<file path="src/rtl/dmem_port_adapter_pkg.sv">
// rtl/dmem_port_adapter_pkg.sv - memory function/type encodings and adapter FSM states
package dmem_port_adapter_pkg;

    typedef enum logic [1:0] {
        M_X   = 2'd0,
        M_XRD = 2'd1,
        M_XWR = 2'd2
    } t_m;

    typedef enum logic [2:0] {
        MT_X  = 3'd0,
        MT_B  = 3'd1,
        MT_H  = 3'd2,
        MT_W  = 3'd3,
        MT_BU = 3'd4,
        MT_HU = 3'd5,
        MT_WU = 3'd6
    } t_mt;

    typedef enum logic [1:0] {
        IDLE,
        ISSUE,
        WAIT,
        RESP
    } t_dmem_state;

endpackage

</file>
<file path="src/rtl/dmem_lane_align.sv">
// rtl/dmem_lane_align.sv - byte-lane enables, store replication, misalign check and load extension
module dmem_lane_align
    import dmem_port_adapter_pkg::*;
(
    input  t_mt         req_typ,
    input  logic [1:0]  req_off,
    input  logic [31:0] st_data,
    input  t_mt         ld_typ,
    input  logic [1:0]  ld_off,
    input  logic [31:0] rdata,
    output logic [3:0]  be,
    output logic [31:0] wdata,
    output logic        misalign,
    output logic [31:0] ld_data
);

    logic [31:0] shifted;

    always_comb begin
        be       = 4'b1111;
        wdata    = st_data;
        misalign = 1'b0;
        case (req_typ)
            MT_B, MT_BU: begin
                be    = 4'b0001 << req_off;
                wdata = {4{st_data[7:0]}};
            end
            MT_H, MT_HU: begin
                be       = 4'b0011 << req_off;
                wdata    = {2{st_data[15:0]}};
                misalign = req_off[0];
            end
            MT_W, MT_WU: misalign = (req_off != 2'b00);
            default: ;
        endcase
    end

    assign shifted = rdata >> {ld_off, 3'b000};

    always_comb begin
        ld_data = shifted;
        case (ld_typ)
            MT_B:  ld_data = {{24{shifted[7]}}, shifted[7:0]};
            MT_BU: ld_data = {24'b0, shifted[7:0]};
            MT_H:  ld_data = {{16{shifted[15]}}, shifted[15:0]};
            MT_HU: ld_data = {16'b0, shifted[15:0]};
            default: ;
        endcase
    end

endmodule

</file>
<file path="src/rtl/dmem_port_adapter.sv">
// rtl/dmem_port_adapter.sv - single-outstanding dmem request responder onto a byte-enabled word SRAM
module dmem_port_adapter
    import dmem_port_adapter_pkg::*;
#(
    parameter int MEM_AW      = 14,
    parameter int MEM_LATENCY = 1
) (
    input  logic              clk,
    input  logic              rst,
    input  logic              req_valid,
    input  logic [31:0]       req_addr,
    input  logic [31:0]       req_data,
    input  t_m                req_fcn,
    input  t_mt               req_typ,
    output logic              resp_valid,
    output logic [31:0]       resp_data,
    output logic              resp_misalign,
    output logic              mem_req,
    input  logic              mem_gnt,
    output logic              mem_we,
    output logic [3:0]        mem_be,
    output logic [MEM_AW-1:0] mem_addr,
    output logic [31:0]       mem_wdata,
    input  logic [31:0]       mem_rdata
);

    localparam int CW = (MEM_LATENCY > 1) ? $clog2(MEM_LATENCY) : 1;

    t_dmem_state       state_q, state_d;
    logic              load_req, capture;
    logic [MEM_AW-1:0] addr_q;
    logic [3:0]        be_q;
    logic [31:0]       wdata_q;
    logic              we_q;
    t_mt               typ_q;
    logic [1:0]        off_q;
    logic [CW-1:0]     cnt_q;
    logic [31:0]       resp_data_q;
    logic              resp_mis_q;
    logic [3:0]        be_c;
    logic [31:0]       wdata_c, ld_data;
    logic              misalign_c;
    logic              unused_addr_bits;

    assign unused_addr_bits = ^req_addr[31:MEM_AW+2];

    dmem_lane_align u_align (
        .req_typ  (req_typ),
        .req_off  (req_addr[1:0]),
        .st_data  (req_data),
        .ld_typ   (typ_q),
        .ld_off   (off_q),
        .rdata    (mem_rdata),
        .be       (be_c),
        .wdata    (wdata_c),
        .misalign (misalign_c),
        .ld_data  (ld_data)
    );

    always_ff @(posedge clk) begin
        if (rst) state_q <= IDLE;
        else     state_q <= state_d;
    end

    always_comb begin
        state_d  = state_q;
        load_req = 1'b0;
        capture  = 1'b0;
        case (state_q)
            IDLE: if (req_valid) begin
                if (req_typ == MT_X || misalign_c) begin
                    state_d = RESP;
                end else begin
                    state_d  = ISSUE;
                    load_req = 1'b1;
                end
            end
            ISSUE: if (mem_gnt) state_d = we_q ? RESP : WAIT;
            WAIT: if (cnt_q == '0) begin
                state_d = RESP;
                capture = 1'b1;
            end
            RESP:    state_d = IDLE;
            default: state_d = IDLE;
        endcase
    end

    // Response registers are cleared on acceptance so fences, stores and misaligns return 0.
    always_ff @(posedge clk) begin
        if (rst) begin
            addr_q      <= '0;
            be_q        <= '0;
            wdata_q     <= '0;
            we_q        <= 1'b0;
            typ_q       <= MT_X;
            off_q       <= '0;
            cnt_q       <= '0;
            resp_data_q <= '0;
            resp_mis_q  <= 1'b0;
        end else begin
            if (load_req) begin
                addr_q  <= req_addr[MEM_AW+1:2];
                be_q    <= be_c;
                wdata_q <= wdata_c;
                we_q    <= (req_fcn == M_XWR);
                typ_q   <= req_typ;
                off_q   <= req_addr[1:0];
            end
            if (state_q == IDLE && req_valid) begin
                resp_data_q <= '0;
                resp_mis_q  <= (req_typ != MT_X) && misalign_c;
            end
            if (capture) resp_data_q <= ld_data;
            if (state_q == ISSUE && mem_gnt)
                cnt_q <= CW'(MEM_LATENCY - 1);
            else if (state_q == WAIT && cnt_q != '0)
                cnt_q <= cnt_q - 1'b1;
        end
    end

    assign resp_valid    = (state_q == RESP);
    assign resp_data     = resp_valid ? resp_data_q : '0;
    assign resp_misalign = resp_valid && resp_mis_q;
    assign mem_req       = (state_q == ISSUE);
    assign mem_we        = mem_req && we_q;
    assign mem_be        = be_q;
    assign mem_addr      = addr_q;
    assign mem_wdata     = wdata_q;

endmodule

</file>
<file path="config.mk">
export PLATFORM = ihp-sg13g2
export DESIGN_NAME = dmem_port_adapter
export DESIGN_NICKNAME = d
export VERILOG_FILES = /design/src/rtl/dmem_port_adapter_pkg.sv /design/src/rtl/dmem_lane_align.sv /design/src/rtl/dmem_port_adapter.sv
export SDC_FILE = /design/constraint.sdc
export NUM_CORES = 1
export LEC_CHECK = 0
export ABC_AREA = 0
export BUFFER_PORTS_ARGS = -buffer_cell sg13g2_buf_2
export CORE_MARGIN = 20
export CORE_UTILIZATION = 50
export CTS_BUF_LIST = sg13g2_buf_4 sg13g2_buf_8 sg13g2_buf_16
export DETAILED_ROUTE_END_ITERATION = 10
export GPL_ROUTABILITY_DRIVEN = 0
export GPL_TIMING_DRIVEN = 0
export PLACE_DENSITY = 0.75
export SLEW_MARGIN = 5
export SYNTH_ARGS = -nofsm -noshare
export SYNTH_HDL_FRONTEND = slang
export SYNTH_SLANG_ARGS = --single-unit
export TNS_END_PERCENT = 10
</file>
<file path="constraint.sdc">
create_clock -name clk -period 1.3 [get_ports clk]
set_input_delay 0.195 -clock clk [delete_from_list [all_inputs] [get_ports clk]]
set_output_delay 0.195 -clock clk [all_outputs]
set_load 0.01 [all_outputs]
</file>
==> qor.yml, run 1 <==
detailed_routing:
  num_vias: 6141
  post_drt_wl_per_cell_um: 28.9
  drt-vias-per-instance: 5.94
  drcViolationCount: 0
  antenna_left: 0
  finalWirelength_mm: 29.9
  drt_iter0_markers: 397
  drtPass1Iterations: 5
cells_and_area:
  final_cell_mix: "208 x buf_2, 92 x tiehi, 89 x dfrbpq_1"
  final_net_count: 1136
  synthToLayoutAreaGrowth_pct: 37.7
  diodes: 0
  drive_gt1_share_pct: 27.5
  layout_commonest_cell: "buf_2"
critical_path:
  startpoint: "state_q[0]$_SDFFE_PP0P_"
  r2r-end: "resp_data_q[20]$_SDFFE_PP0P_"
  reg2reg_from: "off_q[1]$_SDFFE_PP0P_"
  r2r.worst_path.cells: 10
  endpoint_kind: "output pin"
  worstPathArrival_ns: 1.12
  cp.required_ns: 1.11
  slowest_delay_ns: 0.20
  setup.worst_path.class: "register to output pin"
  regToRegSetupSlack_ns: 0
  critPathMaxFanout: 5
  path_cells: "buf_8 > and2_2 > buf_2 > buf_1 > and2_2 > buf_2"
  cp-start-kind: "register"
  crit_path_top_delay_cell: "dfrbpq_2"
sta:
  finalClockSkew_ns: 0.00763
  fin_crit_ns: 1.32
  setup_slack_ns: -0.0155
  fin_crit_sh_pct: 101
  setup_tns_ns: -0.0181
  hold_viol_final: 0
  fmax_mhz: 760
  setup_viol: 2
  relSlewSlack_pct: 84.2
  drv_fanout: 1
  timing.final.max_slew_violations: 0
  rsz0062_at_grt: "true"
  worst_pin_slew_ns: 0.397
yosys:
  yosys_warnings: 1
  synth-seq-area-share_pct: 42.0
  ys_ff_latch: 92
  synthCells: 679
  synth_area_um2: 10700
  yosys-top-cells-area: "dfrbpq_1 42%, mux2_1 7.1%, o21ai_1 6.3%"
  avgSynthCellArea_um2: 15.8
  synth_cell_type_count: 34
  synth_largest_area_cell: "dfrbpq_1"
  yosysTopAreaCellShare_pct: 42.0
pwr:
  swShare_pct: 21.1
  powerDensity_nw_per_um2: 577
  peakVddDrop_v: 0.0205
  p_int_mw: 6.73
  total_power_mw: 8.53
  power_frac_clock_pct: 32.2
  p_seq_share_pct: 48.6
  p_comb_share_pct: 19.2
  p_leak_nw: 496
  p_switching_mw: 1.80
clock_network:
  root_buffer: "buf_8"
  cts.path.max_buffers: 2
  cts_tree: "built"
  clk_latency_ns: 0.30
  clock_sinks: 92
  clk_pin_slew_ns: 0.03
  numCtsBuffers: 17
  h-tree-depth: 4
  hold_buffers: 0
global_route:
  grt_max_degree: 17
  grt_pass1_vias: 6157
  antenna_found_initial: 0
  track_usage_pct: 11.3
  overflow: 0
  grt_first_pass_wirelength_mm: 43.5
placement:
  dp_hpwl_mm: 23.7
  numPortBuffers: 170
  place_ws_ns: -0.625
flow_run:
  drv_cap: 0
die:
  chipHeight_um: 187
  core_area_um2: 21000
  design.die.area_um2: 34800
  rows: 38
  ios: 191
  die_x_um: 187
  start_util_pct: 51.2
  taps: 0
worst_hold_path:
  hold_end: "mem_addr[9]$_SDFFE_PP0P_"
  hp-start: "req_addr[11]"
  min_path_cells: 3
  min-delay-path-class: "primary input to register"
status:
  status: "finished, violations left"
  violations: "fanout limit, setup timing"
==> routing by layer <==
layer	global-route usage (%)	vias to the layer above	wire, um
Metal1	-	3109	-
Metal2	27.9	2850	15200
Metal3	18.1	182	13400
Metal4	0.444	0	1240
Metal5	0	-	0
==> worst max-delay path, delay by kind of cell, from the launching register on <==
family	cells	cell delay, ns
buf+inv	4	0.36
flops	1	0.20
simple gates	2	0.27
==> flip-flops by register name, indices dropped and copies added (netlist names) <==
register     cells
mem_addr        14
cnt_q            1
resp_mis_q       1
typ_q            3
we_q             1
mem_be           4
state_q          2
mem_wdata       32
resp_data_q     32
off_q            2
==> power by group through the flow <==
stage | logic (mW) | clock network [mW] | registers, mW
floorplan | 0.897 | 0 | 4.18
global placement | 1.34 | 0 | 4.17
detailed placement | 1.44 | 0 | 4.17
CTS | 1.51 | 2.77 | 4.14
global route | 1.76 | 2.89 | 4.15
finish | 1.64 | 2.75 | 4.15
==> cells in the mapped netlist, drive strengths merged <==
master / instances
dfrbpq: 92
a221oi: 21
and4: 1
a22oi: 48
nor4: 2
a21o: 2
mux4: 1
nand2b: 9
nand3b: 45
inv: 10
xnor2: 3
or2: 4
nor3: 6
nand3: 9
buf: 76
o21ai: 75
nor2: 32
nor2b: 32
and3: 1
tiehi: 1
and2: 53
nand2: 42
or4: 4
a21oi: 66
or3: 2
mux2: 42
==> worst max path at each step <==
stage	to	slack, ns	cells past startpoint
global route	resp_data_q[5]$_SDFFE_PP0P_	-0.08	9
floorplan	mem_wdata[25]$_SDFFE_PP0P_	0.20	8
global placement	mem_wdata[23]$_SDFFE_PP0P_	0.08	7
CTS	resp_data_q[20]$_SDFFE_PP0P_	-0.03	10
detailed placement	typ_q[2]$_SDFFE_PP0P_	-0.62	12
finish	resp_misalign	-0.02	6
==> timing repair <==
| item | in CTS | in global routing |
|---|---|---|
| gates cloned | 0 | 0 |
| pin swaps | 5 | 9 |
| resized for setup | 56 | 38 |
| setup endpoints to repair | 117 | 110 |
| setup buffers | 9 | 5 |
==> through the flow <==
stage | std cells | area, um2 | hold slack, ns | util (%)
global route | 1033 | 14800 | 0.0612 | 70.5
floorplan | 770 | 11400 | 0.285 | -
finish | 1033 | 14800 | 0.0788 | 70.5
CTS | 1029 | 14500 | 0.0591 | 69.0
global placement | 940 | 12900 | 0.290 | 61.7
detailed placement | 1001 | 13400 | 0.293 | 63.8
==> final cells by class <==
class	instances	area, um2
repair buffers	245	2500
multi-input cells	500	5290
flip-flops and latches	92	4510
clock buffers	17	749
plain buffers	73	989
inverters	10	58.1
tie cells	92	668
clock inverters	4	21.8
fillers	1027	6180
==> cell families (layout without fill, tap and decap cells) <==
group / Yosys count / count (layout) / synth area share [%]
compound gates: 212 / 212 / 19.8
xor+xnor: 3 / 3 / 0.406
buf+inv: 86 / 349 / 8.92
flops: 92 / 92 / 42.0
mux: 43 / 43 / 7.45
other cells: 1 / 92 / 0.0676
simple gates: 242 / 242 / 21.3
No activity file was read; power rests on OpenSTA's default activity.
==> run 2: changes to the inputs <==
--- a/config.mk
+++ b/config.mk
@@ -6,14 +6,14 @@
 export NUM_CORES = 1
 export LEC_CHECK = 0
 export ABC_AREA = 0
-export BUFFER_PORTS_ARGS = -buffer_cell sg13g2_buf_2
 export CORE_MARGIN = 20
 export CORE_UTILIZATION = 50
 export CTS_BUF_LIST = sg13g2_buf_4 sg13g2_buf_8 sg13g2_buf_16
 export DETAILED_ROUTE_END_ITERATION = 10
+export DONT_BUFFER_PORTS = 1
 export GPL_ROUTABILITY_DRIVEN = 0
 export GPL_TIMING_DRIVEN = 0
-export PLACE_DENSITY = 0.75
+export PLACE_DENSITY = 0.65
 export SLEW_MARGIN = 5
 export SYNTH_ARGS = -nofsm -noshare
 export SYNTH_HDL_FRONTEND = slang
==> constraint.sdc (replaced) <==
create_clock -name clk -period 1.3 [get_ports clk]
set_input_delay 0.065 -clock clk [delete_from_list [all_inputs] [get_ports clk]]
set_output_delay 0.065 -clock clk [all_outputs]
set_load 0.01 [all_outputs]
==> run 2 against run 1 <==
Global-route usage increased by 0.11 points; sequential power rose by 1%; combinational power is 8% lower; the run ends with fanout limit unresolved; worst setup slack better by 0.037 ns; utilization shrank 3.7 points; routed wire length up 0.25%.
==> qor.yml, run 2 (same netlist as run 1, synthesis figures left out) <==
pwr:
  powerDensity_nw_per_um2: 602
  p_leak_nw: 539
  peakVddDrop_v: 0.0125
clock_network:
  numCtsBuffers: 17
  clock_sinks: 92
  cts.path.max_buffers: 2
  clk_pin_slew_ns: 0.03
  root_buffer: "buf_8"
  cts_tree: "built"
  h-tree-depth: 4
  clk_latency_ns: 0.31
die:
  chipHeight_um: 187
  die_x_um: 187
  design.die.area_um2: 34800
  core_area_um2: 21000
  taps: 0
  ios: 191
  start_util_pct: 51.2
  rows: 38
detailed_routing:
  top_layer: "Metal5"
  wl_metal4_mm: 1.12
  num_vias: 5863
  antenna_left: 0
  post_drt_wl_per_cell_um: 32.5
  drcViolationCount: 0
  drtPass1Iterations: 5
  wl_metal2_mm: 15.7
  drt_iter0_markers: 470
  finalWirelength_mm: 29.9
  wl_metal3_mm: 13.1
  drt-vias-per-instance: 6.37
global_route:
  grt_pass1_vias: 5798
  overflow: 0
  grt_first_pass_wirelength_mm: 43.5
  track_usage_pct: 11.4
  antenna_found_initial: 0
  grt_max_degree: 17
sta:
  timing.final.max_slew_violations: 0
  setup_slack_ns: 0.0215
  rsz0062_at_grt: "true"
  fmax_mhz: 782
  fin_crit_ns: 1.28
  drv_fanout: 1
  finalClockSkew_ns: 0.0206
  setup_viol: 0
  worst_pin_slew_ns: 0.415
  hold_viol_final: 0
  setup_tns_ns: 0
  relSlewSlack_pct: 83.4
  fin_crit_sh_pct: 98.3
flow_run:
  drv_cap: 0
critical_path:
  setup.worst_path.class: "register to register"
  critPathMaxFanout: 8
  worstPathArrival_ns: 1.43
  endpoint_kind: "register"
  cp-start-kind: "register"
  cp.required_ns: 1.45
placement:
  place_ws_ns: -0.516
  dp_hpwl_mm: 23.3
  numPortBuffers: 0
cells_and_area:
  fillers: 1032
  multi_input_area_um2: 5310
  final_cell_mix: "92 x tiehi, 91 x dfrbpq_1, 75 x o21ai_1"
  seq_area_um2: 4510
  drive_gt1_share_pct: 13.9
  final_net_count: 1023
  diodes: 0
  layout_commonest_cell: "tiehi"
  synthToLayoutAreaGrowth_pct: 30.5
status:
  status: "finished, violations left"
  violations: "fanout limit"
worst_hold_path:
  min-delay-path-class: "primary input to register"
run 2: cell types whose count changed in the layout (fill, tap and decap cells not counted), moves of 2 or more:
cell / change
and2_1: -16
and2_2: +16
buf_1: +4
buf_16: -6
buf_2: -175
buf_4: +9
buf_8: +2
dfrbpq_1: +2
dfrbpq_2: -2
dlygate4sd3_1: +53
run 2: through the flow:
stage / cells / util [%] / hold WS (ns) / power [mW] / instance area (um2)
after floorplan: 770 / - / 0.179 / 5.08 / 11400
after detailed placement: 831 / 56.5 / 0.186 / 5.43 / 11800
after CTS: 905 / 64.9 / 0.000831 / 8.37 / 13600
final: 920 / 66.9 / 0.0141 / 8.44 / 14000
after global routing: 920 / 66.9 / 0.00454 / 8.74 / 14000
after global placement: 770 / 54.4 / 0.184 / 5.32 / 11400
run 2: worst max-delay path, cell delays in order, from the launching register on:
cell and delay, ns:
dfrbpq_1 0.18, buf_8 0.08, buf_8 0.08, nor2b_2 0.07
and4_1 0.14, a221oi_1 0.04, or2_1 0.14, buf_8 0.09
buf_8 0.07, buf_4 0.09, a221oi_1 0.15
run 2: final timing paths:
path,startpoint,to,slack (ns),cells after the start
worst max-delay path,off_q[1]$_SDFFE_PP0P_,resp_data_q[23]$_SDFFE_PP0P_,0.02,10
worst min-delay path,req_data[22],mem_wdata[22]$_SDFFE_PP0P_,0.01,3
worst max register to register,off_q[1]$_SDFFE_PP0P_,resp_data_q[23]$_SDFFE_PP0P_,0.02,10
worst min register to register,cnt_q$_SDFFE_PP0P_,cnt_q$_SDFFE_PP0P_,0.31,2
run 2: routing by layer:
| layer | global-route usage [%] | up-vias |
|---|---|---|
| Metal1 | - | 2893 |
| Metal3 | 17.4 | 185 |
| Metal5 | 0 | - |
| Metal2 | 29.4 | 2783 |
| Metal4 | 0.301 | 2 |
run 2: timing repair:
action,CTS,global route
endpoints found under the setup margin,111,93
setup buffers,4,12
hold buffers,50,3
endpoints found under the hold margin,50,4
gates resized for setup,40,62
pin swaps,4,9
run 2: cell type report:
type,instances,share of cell area [%]
flip-flops and latches,92,32.2
repair buffers,130,12.1
clock inverters,4,0.155
tie cells,92,4.76
multi-input cells,500,37.9
inverters,10,0.414
plain buffers,75,7.17
clock buffers,17,5.35
run 2: power by group:
part | total, mW | switching [mW] | internal, mW
Combinational | 1.51 | 0.749 | 0.758
Clock | 2.75 | 0.896 | 1.85
Sequential | 4.19 | 0.107 | 4.08
Total | 8.44 | 1.75 | 6.69
==> run 3: changes to the inputs <==
--- a/config.mk
+++ b/config.mk
@@ -6,13 +6,13 @@
 export NUM_CORES = 1
 export LEC_CHECK = 0
 export ABC_AREA = 0
+export ABC_CLOCK_PERIOD_IN_PS = 1300
 export CORE_MARGIN = 20
 export CORE_UTILIZATION = 50
 export CTS_BUF_LIST = sg13g2_buf_4 sg13g2_buf_8 sg13g2_buf_16
 export DETAILED_ROUTE_END_ITERATION = 10
 export DONT_BUFFER_PORTS = 1
 export GPL_ROUTABILITY_DRIVEN = 0
-export GPL_TIMING_DRIVEN = 0
 export PLACE_DENSITY = 0.65
 export SLEW_MARGIN = 5
 export SYNTH_ARGS = -nofsm -noshare
==> run 3 against run 2 <==
Utilization fell by 3.6 points; clock skew fell by 0.017 ns; the flow finishes with violations (fanout limit, setup timing); maximum frequency fell by 2.9%; largest power group unchanged; critical path type unchanged; die area did not move; final cell count fell by 7.0%; sequential share of layout area rose by 1.8 points.
==> qor.yml, run 3 (same netlist as run 1, synthesis figures left out) <==
clock_network:
  h-tree-depth: 4
  cts_tree: "built"
  numCtsBuffers: 17
  clk_pin_slew_ns: 0.03
  clk_latency_ns: 0.30
  clock_sinks: 92
  root_buffer: "buf_8"
  cts.path.max_buffers: 2
critical_path:
  r2r.worst_path.cells: 5
  setup.worst_path.class: "register to register"
  slowest_delay_ns: 0.38
  crit_path_top_delay_cell: "dlygate4sd3_1"
  endpoint_kind: "register"
  path_cells: "buf_1 > nor2b_1 > and2_1 > nor4_1 > dlygate4sd3_1"
  cp-start-kind: "register"
  crit_cells: 5
  critPathMaxFanout: 5
  cp.required_ns: 1.48
  worstPathArrival_ns: 1.50
  critPathTopFamily: "buffers and inverters"
  worst-path-buf-inv: 2
sta:
  rsz0062_at_grt: "true"
  setup_tns_ns: -0.0164
  drv_fanout: 2
  hold_viol_final: 0
  fmax_mhz: 760
  fin_crit_sh_pct: 101
  worst_pin_slew_ns: 0.372
  setup_slack_ns: -0.0164
  timing.final.max_slew_violations: 0
  finalClockSkew_ns: 0.00356
  fin_hold_ws_ns: 0.00425
  fin_crit_ns: 1.32
  relSlewSlack_pct: 85.2
  setup_viol: 1
pwr:
  p_int_mw: 6.54
  peakVddDrop_v: 0.00470
  swShare_pct: 19.9
  p_leak_nw: 574
  powerDensity_nw_per_um2: 616
  total_power_mw: 8.17
  p_seq_share_pct: 51.4
  p_switching_mw: 1.62
  p_comb_share_pct: 15.1
  power_frac_clock_pct: 33.5
global_route:
  grt_first_pass_wirelength_mm: 38.0
  grt_max_degree: 105
  track_usage_pct: 9.82
  overflow: 0
  grt_pass1_vias: 5213
  antenna_found_initial: 0
status:
  status: "finished, violations left"
  violations: "fanout limit, setup timing"
detailed_routing:
  post_drt_wl_per_cell_um: 30.9
  drt-vias-per-instance: 6.36
  finalWirelength_mm: 26.5
  drcViolationCount: 0
  drtPass1Iterations: 5
  antenna_left: 0
  drt_iter0_markers: 405
  num_vias: 5440
die:
  start_util_pct: 51.2
  die_x_um: 187
  rows: 38
  ios: 191
  core_area_um2: 21000
  taps: 0
  chipHeight_um: 187
  design.die.area_um2: 34800
cells_and_area:
  fin_util_pct: 63.3
  final_net_count: 959
  diodes: 0
  final_cell_mix: "92 x tiehi, 91 x dfrbpq_1, 75 x o21ai_1"
  layout_commonest_cell: "tiehi"
  fillers: 1061
  drive_gt1_share_pct: 7.24
  stdcell_area_um2: 13300
  synthToLayoutAreaGrowth_pct: 23.5
worst_hold_path:
  min-delay-path-class: "primary input to register"
  min_path_cells: 3
placement:
  numPortBuffers: 0
  placed_area_um2: 11300
  dp_hpwl_mm: 19.5
flow_run:
  drv_cap: 0
## run 3: changes by cell type in the layout (fill, tap and decap cells not counted), sizes merged
cell | previous run | this run
dlygate4sd3 | 53 | 69
buf | 169 | 89
## run 3: timing repair
| item | 4_1_cts | 5_1_grt |
|---|---|---|
| hold buffers | 40 | 30 |
| gates resized for setup | 0 | 6 |
| endpoints found under the setup margin | 0 | 19 |
| setup buffers | 0 | 1 |
| hold endpoints to repair | 92 | 80 |
## run 3: path summary, 6_finish.rpt
kind / from / end / slack [ns]
max: state_q[0]$_SDFFE_PP0P_ / cnt_q$_SDFFE_PP0P_ / -0.02
min: req_data[7] / mem_wdata[23]$_SDFFE_PP0P_ / 0.004
max reg2reg: state_q[0]$_SDFFE_PP0P_ / cnt_q$_SDFFE_PP0P_ / -0.02
min reg2reg: we_q$_SDFFE_PP0P_ / we_q$_SDFFE_PP0P_ / 0.32
## run 3: per-stage QoR
stage               cells  worst slack [ns]
floorplan             770             0.260
CTS                   825            0.0132
global route          856           -0.0724
global placement      764            0.0700
finish                856           -0.0164
detailed placement    764            0.0341
## run 3: worst reg2reg max path, delay by kind of cell (launching register included)
kind / cells / stage delay (ns)
flops: 1 / 0.22
simple gates: 3 / 0.45
buf+inv: 2 / 0.53
## run 3: power groups by stage
stage | sequential, mW | combinational (mW) | clock [mW]
final | 4.20 | 1.23 | 2.74
after global routing | 4.22 | 1.34 | 2.91
after CTS | 4.20 | 1.11 | 2.79
after detailed placement | 4.24 | 1.03 | 0
after global placement | 4.23 | 1.01 | 0
after floorplan | 4.18 | 0.897 | 0
## run 3: final cells by class
class                      instances  area (um2)  share of cell area (%)
clock buffer                      17         749                    5.65
clock inverter                     4        21.8                   0.164
tie                               92         668                    5.03
inverter                          10        58.1                   0.438
timing repair buffer             141        1980                    15.0
sequential                        92        4510                    34.0
multi-input combinational        500        5270                    39.8
## run 3: routing by layer
| metal | routed length, um | vias up | part of all wire [%] | GRT usage [%] |
|---|---|---|---|---|
| Metal1 | - | 2756 | - | - |
| Metal2 | 14000 | 2500 | 53 | 25.4 |
| Metal3 | 11500 | 184 | 44 | 14.8 |
| Metal4 | 945 | 0 | 3.6 | 0.275 |
| Metal5 | 0 | - | 0 | 0 |
